===== src/rtl/t2mi_frame_scheduler_pkg.sv =====
// Shared definitions for the T2-MI frame scheduler.
// Holds the T2-MI packet_type codes, the scheduler FSM state encoding, the
// default PKT_DONE timeout, and a helper that maps a state to the packet type
// that state requests.
package t2mi_frame_scheduler_pkg;

  localparam logic [7:0] PT_BB    = 8'h00;
  localparam logic [7:0] PT_L1CUR = 8'h10;
  localparam logic [7:0] PT_TS    = 8'h20;

  localparam int DONE_TMO_DEF = 4096;

  typedef enum logic [3:0] {
    ST_IDLE      = 4'd0,
    ST_FRM_BEGIN = 4'd1,
    ST_BB_WAIT   = 4'd2,
    ST_BB_REQ    = 4'd3,
    ST_BB_DONE   = 4'd4,
    ST_TS_REQ    = 4'd5,
    ST_TS_DONE   = 4'd6,
    ST_L1_REQ    = 4'd7,
    ST_L1_DONE   = 4'd8,
    ST_FRM_END   = 4'd9
  } state_e;

  // Packet type belonging to a REQ/DONE state; 0 elsewhere.
  function automatic logic [7:0] state_pkt_type(input state_e s);
    logic [7:0] t;
    t = 8'h00;
    case (s)
      ST_BB_REQ, ST_BB_DONE: t = PT_BB;
      ST_TS_REQ, ST_TS_DONE: t = PT_TS;
      ST_L1_REQ, ST_L1_DONE: t = PT_L1CUR;
      default:               t = 8'h00;
    endcase
    return t;
  endfunction

endpackage


===== src/rtl/t2mi_frame_scheduler_watchdog.sv =====
// t2mi_sched_watchdog: counts cycles spent waiting for PKT_DONE.
// Ports:
//   clk, rst  - clock, asynchronous active-high reset
//   clear     - restart count at 0 (request transfer)
//   run       - count while high (scheduler waiting in a DONE state)
//   expire    - high while running with the count at DONE_TMO-1
module t2mi_sched_watchdog #(
  parameter int DONE_TMO = 4096
) (
  input  logic clk,
  input  logic rst,
  input  logic clear,
  input  logic run,
  output logic expire
);

  localparam int CW = $clog2(DONE_TMO) + 1;
  localparam logic [CW-1:0] LAST = CW'(DONE_TMO - 1);
  localparam logic [CW-1:0] ONE  = 1;

  logic [CW-1:0] cnt;

  assign expire = run && (cnt == LAST);

  // Saturates at LAST; the scheduler leaves the DONE state on expiry anyway.
  always_ff @(posedge clk or posedge rst) begin
    if (rst) begin
      cnt <= '0;
    end else if (clear) begin
      cnt <= '0;
    end else if (run && !expire) begin
      cnt <= cnt + ONE;
    end
  end

endmodule


===== src/rtl/t2mi_frame_scheduler.sv =====
// t2mi_frame_scheduler: per T2 frame, requests plp_num_blocks BB-frame
// packets, then one timestamp packet, then one L1-current packet, and repeats
// for num_t2_frames frames per superframe. Block/frame counts are latched at
// the start of each superframe.
// Ports:
//   CLK, RST            - byte clock, asynchronous active-high reset
//   START, ENA          - scheduling allowed (level), output-side enable
//   BB_AVAIL            - a full BB frame is buffered upstream
//   plp_num_blocks      - BB frames per T2 frame
//   num_t2_frames       - T2 frames per superframe (0 behaves as 1)
//   REQ_VALID/TYPE/READY, PKT_DONE - request handshake to the packet builder
//   FRAME_IDX, SF_IDX, BB_IDX      - current position in the schedule
//   FRAME_START         - pulse at the start of every T2 frame
//   ERR_TMO             - sticky: PKT_DONE did not arrive within DONE_TMO
//   STAT_BB_CNT/FRM_CNT - statistics, only with T2MI_SCHED_STATS_EN defined
//   fsm_state           - current FSM state for debug/observation
//
// Handshake: REQ_VALID is high in a *_REQ state while ENA is high, REQ_TYPE
// is held for the whole state; a transfer is a cycle with REQ_VALID and
// REQ_READY both high, after which the FSM waits in *_DONE for a PKT_DONE
// pulse. Dropping ENA before the transfer withdraws REQ_VALID only.
module t2mi_frame_scheduler
  import t2mi_frame_scheduler_pkg::*;
#(
  parameter int NB_W     = 10,
  parameter int NF_W     = 8,
  parameter int SF_W     = 4,
  parameter int DONE_TMO = DONE_TMO_DEF
) (
  input  logic            CLK,
  input  logic            RST,
  input  logic            START,
  input  logic            ENA,
  input  logic            BB_AVAIL,
  input  logic [NB_W-1:0] plp_num_blocks,
  input  logic [NF_W-1:0] num_t2_frames,
  output logic            REQ_VALID,
  output logic [7:0]      REQ_TYPE,
  input  logic            REQ_READY,
  input  logic            PKT_DONE,
  output logic [NF_W-1:0] FRAME_IDX,
  output logic [SF_W-1:0] SF_IDX,
  output logic [NB_W-1:0] BB_IDX,
  output logic            FRAME_START,
  output logic            ERR_TMO,
  output logic [31:0]     STAT_BB_CNT,
  output logic [31:0]     STAT_FRM_CNT,
  output state_e          fsm_state
);

  localparam logic [NB_W-1:0] NB_ONE = 1;
  localparam logic [NF_W-1:0] NF_ONE = 1;
  localparam logic [SF_W-1:0] SF_ONE = 1;

  state_e          state, state_n;
  logic [NF_W-1:0] frame_idx;
  logic [SF_W-1:0] sf_idx;
  logic [NB_W-1:0] bb_idx;
  logic [NB_W-1:0] lat_blocks;
  logic [NF_W-1:0] lat_frames;
  logic            err_tmo;
  logic            start_q;

  logic            is_req, is_done, req_valid, xfer, wd_expire, tmo_hit;
  logic            start_rise, clr_idx, last_bb, last_frm;
  logic [NB_W-1:0] blocks_eff;
  logic [NF_W-1:0] frames_eff;

  assign is_req     = (state == ST_BB_REQ) || (state == ST_TS_REQ) || (state == ST_L1_REQ);
  assign is_done    = (state == ST_BB_DONE) || (state == ST_TS_DONE) || (state == ST_L1_DONE);
  assign req_valid  = is_req && ENA;
  assign xfer       = req_valid && REQ_READY;
  assign start_rise = START && !start_q;
  // A PKT_DONE arriving in the expiry cycle still completes the packet.
  assign tmo_hit    = wd_expire && !PKT_DONE;
  // At frame 0 the block count is being latched this cycle, so decide on the input.
  assign blocks_eff = (frame_idx == '0) ? plp_num_blocks : lat_blocks;
  assign frames_eff = (lat_frames == '0) ? NF_ONE : lat_frames;
  assign last_bb    = (bb_idx == lat_blocks - NB_ONE);
  assign last_frm   = (frame_idx == frames_eff - NF_ONE);

  t2mi_sched_watchdog #(.DONE_TMO(DONE_TMO)) u_wd (
    .clk    (CLK),
    .rst    (RST),
    .clear  (xfer),
    .run    (is_done),
    .expire (wd_expire)
  );

  always_comb begin
    state_n = state;
    clr_idx = 1'b0;
    case (state)
      // After a timeout, a fresh START edge is needed to resume.
      ST_IDLE:      if (START && (!err_tmo || start_rise)) state_n = ST_FRM_BEGIN;
      ST_FRM_BEGIN: begin
        if (!START) begin
          state_n = ST_IDLE;
          clr_idx = 1'b1;
        end else if (blocks_eff == '0) begin
          state_n = ST_TS_REQ;
        end else begin
          state_n = ST_BB_WAIT;
        end
      end
      ST_BB_WAIT: begin
        if (!START) begin
          state_n = ST_IDLE;
          clr_idx = 1'b1;
        end else if (BB_AVAIL && ENA) begin
          state_n = ST_BB_REQ;
        end
      end
      ST_BB_REQ: if (xfer) state_n = ST_BB_DONE;
      ST_BB_DONE: begin
        if (PKT_DONE) begin
          if (!START) begin
            state_n = ST_IDLE;
            clr_idx = 1'b1;
          end else begin
            state_n = last_bb ? ST_TS_REQ : ST_BB_WAIT;
          end
        end else if (tmo_hit) begin
          state_n = ST_IDLE;
          clr_idx = 1'b1;
        end
      end
      ST_TS_REQ: if (xfer) state_n = ST_TS_DONE;
      ST_TS_DONE: begin
        if (PKT_DONE) begin
          if (!START) begin
            state_n = ST_IDLE;
            clr_idx = 1'b1;
          end else begin
            state_n = ST_L1_REQ;
          end
        end else if (tmo_hit) begin
          state_n = ST_IDLE;
          clr_idx = 1'b1;
        end
      end
      ST_L1_REQ: if (xfer) state_n = ST_L1_DONE;
      ST_L1_DONE: begin
        // Always pass through FRM_END so the completed frame is accounted.
        if (PKT_DONE) begin
          state_n = ST_FRM_END;
        end else if (tmo_hit) begin
          state_n = ST_IDLE;
          clr_idx = 1'b1;
        end
      end
      ST_FRM_END: begin
        if (!START) begin
          state_n = ST_IDLE;
          clr_idx = 1'b1;
        end else begin
          state_n = ST_FRM_BEGIN;
        end
      end
      default: state_n = ST_IDLE;
    endcase
  end

  always_ff @(posedge CLK or posedge RST) begin
    if (RST) begin
      state <= ST_IDLE;
    end else begin
      state <= state_n;
    end
  end

  always_ff @(posedge CLK or posedge RST) begin
    if (RST) begin
      frame_idx  <= '0;
      sf_idx     <= '0;
      bb_idx     <= '0;
      lat_blocks <= '0;
      lat_frames <= '0;
      err_tmo    <= 1'b0;
      start_q    <= 1'b0;
    end else begin
      start_q <= START;
      if (start_rise) begin
        err_tmo <= 1'b0;
      end else if (tmo_hit) begin
        err_tmo <= 1'b1;
      end
      if (clr_idx) begin
        frame_idx <= '0;
        sf_idx    <= '0;
        bb_idx    <= '0;
      end else begin
        case (state)
          ST_FRM_BEGIN: begin
            bb_idx <= '0;
            if (frame_idx == '0) begin
              lat_blocks <= plp_num_blocks;
              lat_frames <= num_t2_frames;
            end
          end
          ST_BB_DONE: if (PKT_DONE) bb_idx <= bb_idx + NB_ONE;
          ST_FRM_END: begin
            if (last_frm) begin
              frame_idx <= '0;
              sf_idx    <= sf_idx + SF_ONE;
            end else begin
              frame_idx <= frame_idx + NF_ONE;
            end
          end
          default: ;
        endcase
      end
    end
  end

`ifdef T2MI_SCHED_STATS_EN
  logic [31:0] stat_bb_q, stat_frm_q;

  always_ff @(posedge CLK or posedge RST) begin
    if (RST) begin
      stat_bb_q  <= 32'd0;
      stat_frm_q <= 32'd0;
    end else begin
      if (xfer && (state == ST_BB_REQ)) stat_bb_q <= stat_bb_q + 32'd1;
      if (state == ST_FRM_END) stat_frm_q <= stat_frm_q + 32'd1;
    end
  end

  assign STAT_BB_CNT  = stat_bb_q;
  assign STAT_FRM_CNT = stat_frm_q;
`else
  assign STAT_BB_CNT  = 32'd0;
  assign STAT_FRM_CNT = 32'd0;
`endif

  assign REQ_VALID   = req_valid;
  assign REQ_TYPE    = state_pkt_type(state);
  assign FRAME_IDX   = frame_idx;
  assign SF_IDX      = sf_idx;
  assign BB_IDX      = bb_idx;
  assign FRAME_START = (state == ST_FRM_BEGIN);
  assign ERR_TMO     = err_tmo;
  assign fsm_state   = state;

endmodule


===== config.mk =====
export PLATFORM = ihp-sg13g2
export DESIGN_NAME = t2mi_frame_scheduler
export DESIGN_NICKNAME = d
export VERILOG_FILES = /design/src/rtl/t2mi_frame_scheduler_pkg.sv /design/src/rtl/t2mi_frame_scheduler_watchdog.sv /design/src/rtl/t2mi_frame_scheduler.sv
export SDC_FILE = /design/constraint.sdc
export NUM_CORES = 1
export LEC_CHECK = 0
export BUFFER_PORTS_ARGS = -buffer_cell sg13g2_buf_4
export CORE_ASPECT_RATIO = 0.9
export CORE_UTILIZATION = 35
export DETAILED_ROUTE_END_ITERATION = 8
export PLACE_DENSITY = 0.6
export REMOVE_ABC_BUFFERS = 1
export SLEW_MARGIN = 40
export SYNTH_ARGS = -nofsm -noshare
export SYNTH_HDL_FRONTEND = slang
export SYNTH_SLANG_ARGS = --single-unit

===== constraint.sdc =====
create_clock -name CLK -period 2.4 [get_ports CLK]
set_input_delay 0.48 -clock CLK [delete_from_list [all_inputs] [get_ports CLK]]
set_output_delay 0.48 -clock CLK [all_outputs]
set_load 0.02 [all_outputs]

==> impl_metrics.tcl, run 1 <==
set metrics [dict create \
    synth-seq-area-share 0.387 \
    rows 36 \
    fmax_mhz 566 \
    wl_metal3_um 7500 \
    cellLeakagePower_nw 804 \
    grt_pass1_wl_um 24100 \
    drtPass1Iterations 4 \
    core_area_um2 20900 \
    ir_drop_v 0.00646 \
    io_buffers 55 \
    yosysTopAreaCell "dfrbpq_1" \
    cts_resized 0 \
    antenna_found_initial 0 \
    grt_setup_unrepaired "no" \
    placed_area_um2 8030 \
    via_count 3410 \
    min-delay-path-class "register to register" \
    dpl_worst_slack_ns 0.711 \
    cts_hold_buf 0 \
    syn_inst 528 \
    wl_per_cell_um 25.9 \
    end_kind "output pin" \
    htreeDepth 4 \
    floorplan.initialDensity 0.357 \
    drv_slew 0 \
    worst_slack_ns 0.634 \
    drc_errors 0 \
    cts_made_buffers 17 \
    synthToLayoutAreaGrowth_pct 18.0 \
    cts_buffer_depth 2 \
    ys_ff_latch 59 \
    yosysWarnings 1 \
    yosys-top-cells-area "dfrbpq_1 39%, buf_1 8.2%, mux2_1 5.6%, nor2_1 4.1%, nand2_1 3.1%" \
    dp_cells 570 \
    cts_tree "done" \
    slew_headroom 0.874 \
    multiInputGateArea_um2 3520 \
    cp.arrival_ns 1.29 \
    die-area_um2 32800 \
    viasPerCell 5.76 \
    outcome "complete, but fails checks" \
    top_level_ports 126 \
    path_clk_slew_ns 0.03 \
    synthDistinctLibCells 33 \
    layout_commonest_cell "tielo" \
    n_tap_cell 0 \
    violations "fanout limit" \
    final_cell_mix "70 x tielo, 59 x dfrbpq_1, 55 x buf_4" \
    cts.root.buffer_cell "buf_8" \
    die_h_um 174 \
    syn_area_per_cell_um2 14.1 \
    grt_max_degree 17 \
    synth_flop_cell "dfrbpq_1" \
    syn_area_um2 7460 \
    drt-total-wl_um 15300 \
    postRouteAntennaNets 0 \
    drt-metal2-wl_um 7610 \
    antenna_cells 0 \
    fin_cells 592 \
    timing_hold_violations_final 0 \
    critPathMaxFanout 8 \
    critPathKind "register to output pin" \
    final_nets 614 \
    drive_above_1_share 0.128 \
    regArea_um2 2890 \
    worstRegToRegCells 8 \
    worst_pin_slew_ns 0.316 \
    fillCellCount 1308 \
    finClkSkew_ns 0.0178 \
    hold_path_depth 2 \
    fin_crit_ns 1.77 \
    drv_fanout 1 \
    wl_metal4_um 233 \
    tns_ns 0 \
    worst_setup_path_start_kind "register" \
    finalCritPeriodShare 0.736 \
    grt_usage 0.0633 \
    clock_latency_ns 0.30 \
    setup_viol 0 \
    power.density_nw_per_um2 468 \
    final_cell_area_um2 8810 \
    postCtsSetupRepairBufs 0 \
    hpwl_um 12200 \
    critPathRequiredTime_ns 1.92 \
    dieWidth_um 189 \
    place.gp.congestion 0.599 \
    maxCapViolations 0 \
    drtIter0Drc 133 \
    grt_overflow_total 0 \
    grt_pass1_vias 3558 \
    synth.top_cell.area_share 0.387 \
    cts.sinks 59 \
]
[final cells by class]
cell class                 count  share of cell area
clock inverter                 5             0.00309
clock buffer                  17              0.0851
multi-input combinational    338               0.400
inverter                      20              0.0124
sequential                    59               0.328
tie                           70              0.0577
timing repair buffer          83               0.114
[power breakdown]
part | internal, mW | switching, mW | total, mW
Combinational | 0.434 | 0.595 | 1.03
Clock | 1.00 | 0.380 | 1.38
Sequential | 1.57 | 0.133 | 1.71
Total | 3.01 | 1.11 | 4.12
[Yosys cell counts, types with 12 or more instances]
library cell	count
o21ai_1	25
buf_1	84
nor2b_1	21
dfrbpq_1	59
a22oi_1	13
nand2_1	32
nand4_1	12
inv_1	20
mux2_1	23
xor2_1	16
xnor2_1	14
nor3_1	19
buf_2	13
nor2_1	42
a21oi_1	17
and2_1	20
nand3_1	25
[layer usage]
| layer | GRT usage | vias up | part of all wire |
|---|---|---|---|
| Metal3 | 0.109 | 55 | 0.49 |
| Metal2 | 0.148 | 1552 | 0.50 |
| Metal5 | 0 | - | 0 |
| Metal4 | 0 | 0 | 0.015 |
| Metal1 | - | 1803 | - |
[state kept, by name, indices dropped and copies added (netlist names)]
signal and count:
BB_IDX 10, ERR_TMO 1, FRAME_IDX 8, SF_IDX 4
fsm_state 4, lat_blocks 10, lat_frames 8, start_q 1
u_wd.cnt 13
[per-stage QoR]
step / hold WS, ns / total power, mW / utilization
CTS: 0.285 / 4.14 / 0.421
finish: 0.285 / 4.12 / 0.421
global route: 0.270 / 4.32 / 0.421
floorplan: 0.263 / 2.36 / -
global placement: 0.271 / 2.71 / 0.384
detailed placement: 0.279 / 2.74 / 0.384
[worst max-delay path: stages (launching register included)]
cell and delay, ns:
dfrbpq_1 0.17, buf_1 0.17, inv_1 0.14, nor3_1 0.27, and2_1 0.15, buf_4 0.10
[cell families (layout without fill, tap and decap cells)]
logic type / count (synthesis) / after routing / synth area share
simple gates: 223 / 223 / 0.274
flops: 59 / 59 / 0.387
xor+xnor: 30 / 30 / 0.0584
buf+inv: 130 / 125 / 0.140
mux: 23 / 23 / 0.0559
other cells: 1 / 70 / 0.000973
compound gates: 62 / 62 / 0.0831
[final timing paths]
kind                                    from            end  slack [ns]
worst max-delay path            fsm_state[0]      REQ_VALID        0.63
worst min-delay path            u_wd.cnt[12]   u_wd.cnt[12]        0.29
worst max register to register  fsm_state[3]  lat_blocks[2]        0.69
worst min register to register  u_wd.cnt[12]   u_wd.cnt[12]        0.29
max in group asynchronous                RST   fsm_state[0]        1.30
min in group asynchronous                RST  lat_frames[0]        0.57
(Power assumes the default switching activity.)
==> run 2, diff against run 1 <==
- clock period: 2.4 -> 1.7 ns (I/O delays scaled with it)
==> run 2 against run 1 <==
Against the previous run:
- the flow still finishes with violations (fanout limit)
- final area is 1.3% higher
- global-route usage shrank 0.056 points
- flip-flop and latch count is the same
- register-to-register slack got worse by 0.59 ns
- first-iteration DRC count is 11% lower
- count of clock-buffer cells in the layout stayed put
- critical endpoint is now SF_IDX[2]
- clock power grew 42%
- non-clock buffer count grew 10
- critical path type is now register to register
==> impl_metrics.tcl, run 2 (same netlist as run 1, synthesis figures left out) <==
set metrics [dict create \
    fillCellCount 1267 \
    clockPowerShare 0.334 \
    top_register "u_wd.cnt" \
    cp.arrival_ns 1.77 \
    core_area_um2 20900 \
    r2r-end "SF_IDX[2]" \
    cts_tree "done" \
    grt_pass1_wl_um 23900 \
    grt_pass1_vias 3586 \
    r2r_slack_ns 0.10 \
    postCtsSetupRepairBufs 0 \
    antenna_cells 0 \
    place.gp.congestion 0.597 \
    via_count 3410 \
    hpwl_um 12300 \
    worst_setup_path_start_kind "register" \
    final_cell_area_um2 8920 \
    layout_commonest_cell "tielo" \
    switching_share 0.269 \
    timing.rr.start "lat_frames[3]" \
    internal_power_mw 4.28 \
    htreeDepth 4 \
    io_buffers 55 \
    drv_slew 0 \
    final_nets 624 \
    cellLeakagePower_nw 808 \
    postRouteAntennaNets 0 \
    drt-metal2-wl_um 7750 \
    drive_above_1_share 0.140 \
    slew_headroom 0.844 \
    antenna_found_initial 0 \
    cts.root.buffer_cell "buf_8" \
    p_switching_mw 1.58 \
    worst_slack_ns 0.101 \
    min-delay-path-class "input pin to register" \
    rows 36 \
    grt_overflow_total 0 \
    timing_hold_violations_final 0 \
    ir_drop_v 0.00822 \
    drtIter0Drc 118 \
    critPathKind "register to register" \
    finalCritPeriodShare 0.940 \
    synthToLayoutAreaGrowth_pct 19.5 \
    grt_usage 0.0628 \
    end_kind "register" \
    final_cell_mix "70 x tielo, 59 x dfrbpq_1, 56 x buf_4" \
    placed_area_um2 8130 \
    dieWidth_um 189 \
    clock_latency_ns 0.29 \
    top_level_ports 126 \
    grt_max_degree 17 \
    setup_viol 0 \
    violations "fanout limit" \
    grt_setup_unrepaired "no" \
    crit_end "SF_IDX[2]" \
    fmax_mhz 626 \
    cts_made_buffers 17 \
    critPathMaxFanout 6 \
    p_seq_frac 0.416 \
    maxCapViolations 0 \
    drc_errors 0 \
    largest_reg_flops 13 \
    wl_per_cell_um 25.4 \
    drtPass1Iterations 4 \
    die_h_um 174 \
    power_mw 5.85 \
    finClkSkew_ns 0.0104 \
    critPathRequiredTime_ns 1.87 \
    cts_buffer_depth 2 \
    power.density_nw_per_um2 656 \
    die-area_um2 32800 \
    cts.sinks 59 \
    n_tap_cell 0 \
    worst_pin_slew_ns 0.392 \
    worstRegToRegCells 7 \
    min_from "START" \
    wl_metal4_um 241 \
    crit_start "lat_frames[3]" \
    outcome "complete, but fails checks" \
    fin_crit_ns 1.60 \
    drt-total-wl_um 15300 \
    dpl_worst_slack_ns 0.119 \
    floorplan.initialDensity 0.357 \
    drv_fanout 1 \
    power_frac_comb 0.250 \
    wl_metal3_um 7290 \
    viasPerCell 5.66 \
    path_clk_slew_ns 0.03 \
]
## run 2: cell types whose count changed in the layout (fill, tap and decap cells not counted)
cell,before,now
buf_1,28,31
buf_2,0,5
buf_4,55,56
buf_8,1,2
nor3_1,19,18
nor3_2,0,1
## run 2: how the worst min path moves through the flow
stage                     slack [ns]           end  cells after the start
after floorplan                 0.26  u_wd.cnt[12]                      2
after global placement          0.27  u_wd.cnt[12]                      2
after detailed placement        0.28  u_wd.cnt[12]                      2
after CTS                       0.15       start_q                      1
after global routing            0.14       start_q                      1
final                           0.16       start_q                      1
## run 2: through the flow
step                setup TNS [ns]  hold slack, ns  instances  utilization
global route                     0           0.140        602        0.427
floorplan                    -2.23           0.263        487            -
finish                           0           0.163        602        0.427
global placement                 0           0.273        580        0.389
CTS                              0           0.146        602        0.426
detailed placement               0           0.277        580        0.389
## run 2: timing repair
| item | 4_1_cts | 5_1_grt |
|---|---|---|
| resized for setup | 0 | 1 |
| hold buffers | 0 | 0 |
| endpoints found under the setup margin | 0 | 1 |
| hold endpoints to repair | 0 | 0 |
## run 2: critical path, stage by stage, from the launching register on
cell and delay (ns):
dfrbpq_1 0.22, or4_1 0.26, o21ai_1 0.12, nand4_1 0.13, a22oi_1 0.15, nand4_1 0.31
or3_1 0.22, a21oi_2 0.07
## run 2: final cells by class
cell class                      count  area [µm²]  share of cell area
Timing Repair Buffer               93        1110               0.124
Sequential cell                    59        2890               0.324
Clock buffer                       17         749              0.0840
Inverter                           20         109              0.0122
Clock inverter                      5        27.2             0.00305
Multi-Input combinational cell    338        3530               0.396
Tie cell                           70         508              0.0570
## run 2: layer usage
metal,part of all wire,track usage,vias to the layer above
Metal1,-,-,1823
Metal2,0.51,0.151,1527
Metal3,0.48,0.105,60
Metal4,0.016,0,0
Metal5,0,0,-
## run 2: power by group through the flow
stage	clock (mW)	sequential (mW)	combinational (mW)
5_1_grt	2.05	2.47	1.63
3_5_place_dp	0	2.45	1.45
4_1_cts	1.99	2.43	1.46
6_report	1.96	2.43	1.46
3_3_place_gp	0	2.44	1.43
2_1_floorplan	0	2.48	0.847
==> run 3, diff against run 2 <==
- CORE_UTILIZATION: 35 -> 55
- PLACE_DENSITY: 0.6 -> 0.86
==> run 3 against run 2 <==
Against the previous run:
- the run still ends with fanout limit unresolved
- setup slack better by 0.00069 ns
- non-clock buffer count up 1
- critical path depth up 1
- clock power down 43%
- flip-flop and latch count unchanged
- core utilization up 24 points
- sequential share of layout area up 1.2 points
- largest power group unchanged
- highest routed layer is now Metal5
==> impl_metrics.tcl, run 3 (same netlist as run 1, synthesis figures left out) <==
set metrics [dict create \
    outcome "complete, but fails checks" \
    violations "fanout limit" \
    r2r-end "SF_IDX[2]" \
    min_from "START" \
    utilization 0.663 \
    cellLeakagePower_nw 331 \
    drv_fanout 1 \
    worstRegToRegCells 8 \
    synthToLayoutAreaGrowth_pct 15.2 \
    via_count 3624 \
    fillCellCount 626 \
    grt_usage 0.0888 \
    wl_metal4_um 625 \
    io_buffers 55 \
    placed_area_um2 8140 \
    setup_viol 0 \
    cts_buffer_depth 2 \
    drive_above_1_share 0.143 \
    critPathRequiredTime_ns 1.91 \
    path_clk_slew_ns 0.03 \
    htreeDepth 4 \
    ir_drop_v 0.0104 \
    die_h_um 145 \
    cts_made_buffers 17 \
    fmax_mhz 626 \
    final_cell_area_um2 8590 \
    grt_max_degree 17 \
    core_area_um2 13000 \
    drtIter0Drc 403 \
    n_tap_cell 0 \
    critPathKind "register to register" \
    timing_hold_violations_final 0 \
    min-delay-path-class "input pin to register" \
    wl_per_cell_um 25.0 \
    drt-metal2-wl_um 7490 \
    worst_setup_path_start_kind "register" \
    rows 28 \
    postRouteAntennaNets 0 \
    holdPathEnd "start_q" \
    hpwl_um 12000 \
    cts.root.buffer_cell "buf_4" \
    finClkSkew_ns 0.00297 \
    metal4_usage 0.00134 \
    grt_setup_unrepaired "no" \
    final_cell_mix "70 x tielo, 59 x dfrbpq_1, 58 x buf_4" \
    grt_overflow_total 0 \
    die-area_um2 23000 \
    cts.sinks 59 \
    busiest_layer "Metal2" \
    top_register "u_wd.cnt" \
    use_metal2 0.218 \
    switching_share 0.288 \
    p_switching_mw 1.45 \
    wl_metal3_um 6990 \
    place.gp.congestion 0.606 \
    gr-usage-metal3 0.142 \
    finalCritPeriodShare 0.940 \
    drc_errors 0 \
    clock_latency_ns 0.33 \
    drtPass1Iterations 5 \
    r2r_slack_ns 0.10 \
    final_nets 625 \
    grt_pass1_vias 3592 \
    layout_commonest_cell "tielo" \
    drt-total-wl_um 15100 \
    slew_headroom 0.845 \
    viasPerCell 6.01 \
    timing.rr.start "lat_frames[3]" \
    internal_power_mw 3.57 \
    p_seq_frac 0.481 \
    clockPowerShare 0.224 \
    critPathMaxFanout 6 \
    power_frac_comb 0.295 \
    worst_pin_slew_ns 0.388 \
    cts_tree "done" \
    drv_slew 0 \
    antenna_cells 0 \
    antenna_found_initial 0 \
    hold_path_depth 1 \
    fin_crit_ns 1.60 \
    power.density_nw_per_um2 584 \
    cp.arrival_ns 1.80 \
    top_level_ports 126 \
    end_kind "register" \
    maxCapViolations 0 \
    grt_pass1_wl_um 23600 \
    dieWidth_um 158 \
    largest_reg_flops 13 \
    floorplan.initialDensity 0.576 \
]
run 3: cell count changes in the layout (fill, tap and decap cells not counted), sizes merged:
cell | before | now
buf | 110 | 111
run 3: worst max-delay path by stage:
stage	slack, ns	start	to
finish	0.10	lat_frames[3]	SF_IDX[2]
floorplan	-0.14	fsm_state[0]	lat_blocks[0]
detailed placement	0.09	lat_frames[4]	SF_IDX[2]
CTS	0.04	lat_frames[3]	SF_IDX[2]
global route	0.02	lat_frames[3]	SF_IDX[2]
global placement	0.19	lat_frames[3]	SF_IDX[3]
run 3: power groups by stage:
stage	clock (mW)	sequential, mW	combinational (mW)
after floorplan	0	2.48	0.847
final	1.12	2.41	1.48
after detailed placement	0	2.42	1.44
after global routing	1.21	2.44	1.64
after global placement	0	2.42	1.39
after CTS	1.14	2.41	1.46
run 3: final cells by class:
class	count	area, µm²	area share
Multi-Input combinational cell	338	3530	0.411
Sequential cell	59	2890	0.336
Timing Repair Buffer	94	1140	0.132
Tie cell	70	508	0.0591
Clock buffer	17	392	0.0456
Inverter	20	109	0.0127
Clock inverter	5	27.2	0.00317
run 3: what timing repair did:
item	CTS	global route
hold buffers	0	0
setup buffers	0	2
gates resized for setup	0	1
setup endpoints to repair	0	5
run 3: through the flow:
stage	TNS (ns)	hold WS (ns)	worst slack, ns	cells	total power [mW]
3_5_place_dp	0	0.284	0.0908	579	3.87
3_3_place_gp	0	0.273	0.188	579	3.81
5_1_grt	0	0.0943	0.0201	603	5.28
2_1_floorplan	-2.23	0.263	-0.135	487	3.33
6_report	0	0.124	0.102	603	5.02
4_1_cts	0	0.115	0.0352	601	5.00
run 3: per-layer routing:
layer   vias to the layer above  part of all wire
Metal5                        -           0.00033
Metal1                     1819                 -
Metal4                        2             0.041
Metal3                      128              0.46
Metal2                     1675              0.50
run 3: worst max-delay path, stage by stage, from the launching register on:
cell	delay (ns)
dfrbpq_1	0.22
or4_1	0.27
o21ai_1	0.14
nand4_1	0.16
a22oi_1	0.18
nand4_1	0.16
buf_4	0.13
or3_1	0.15
a21oi_2	0.07
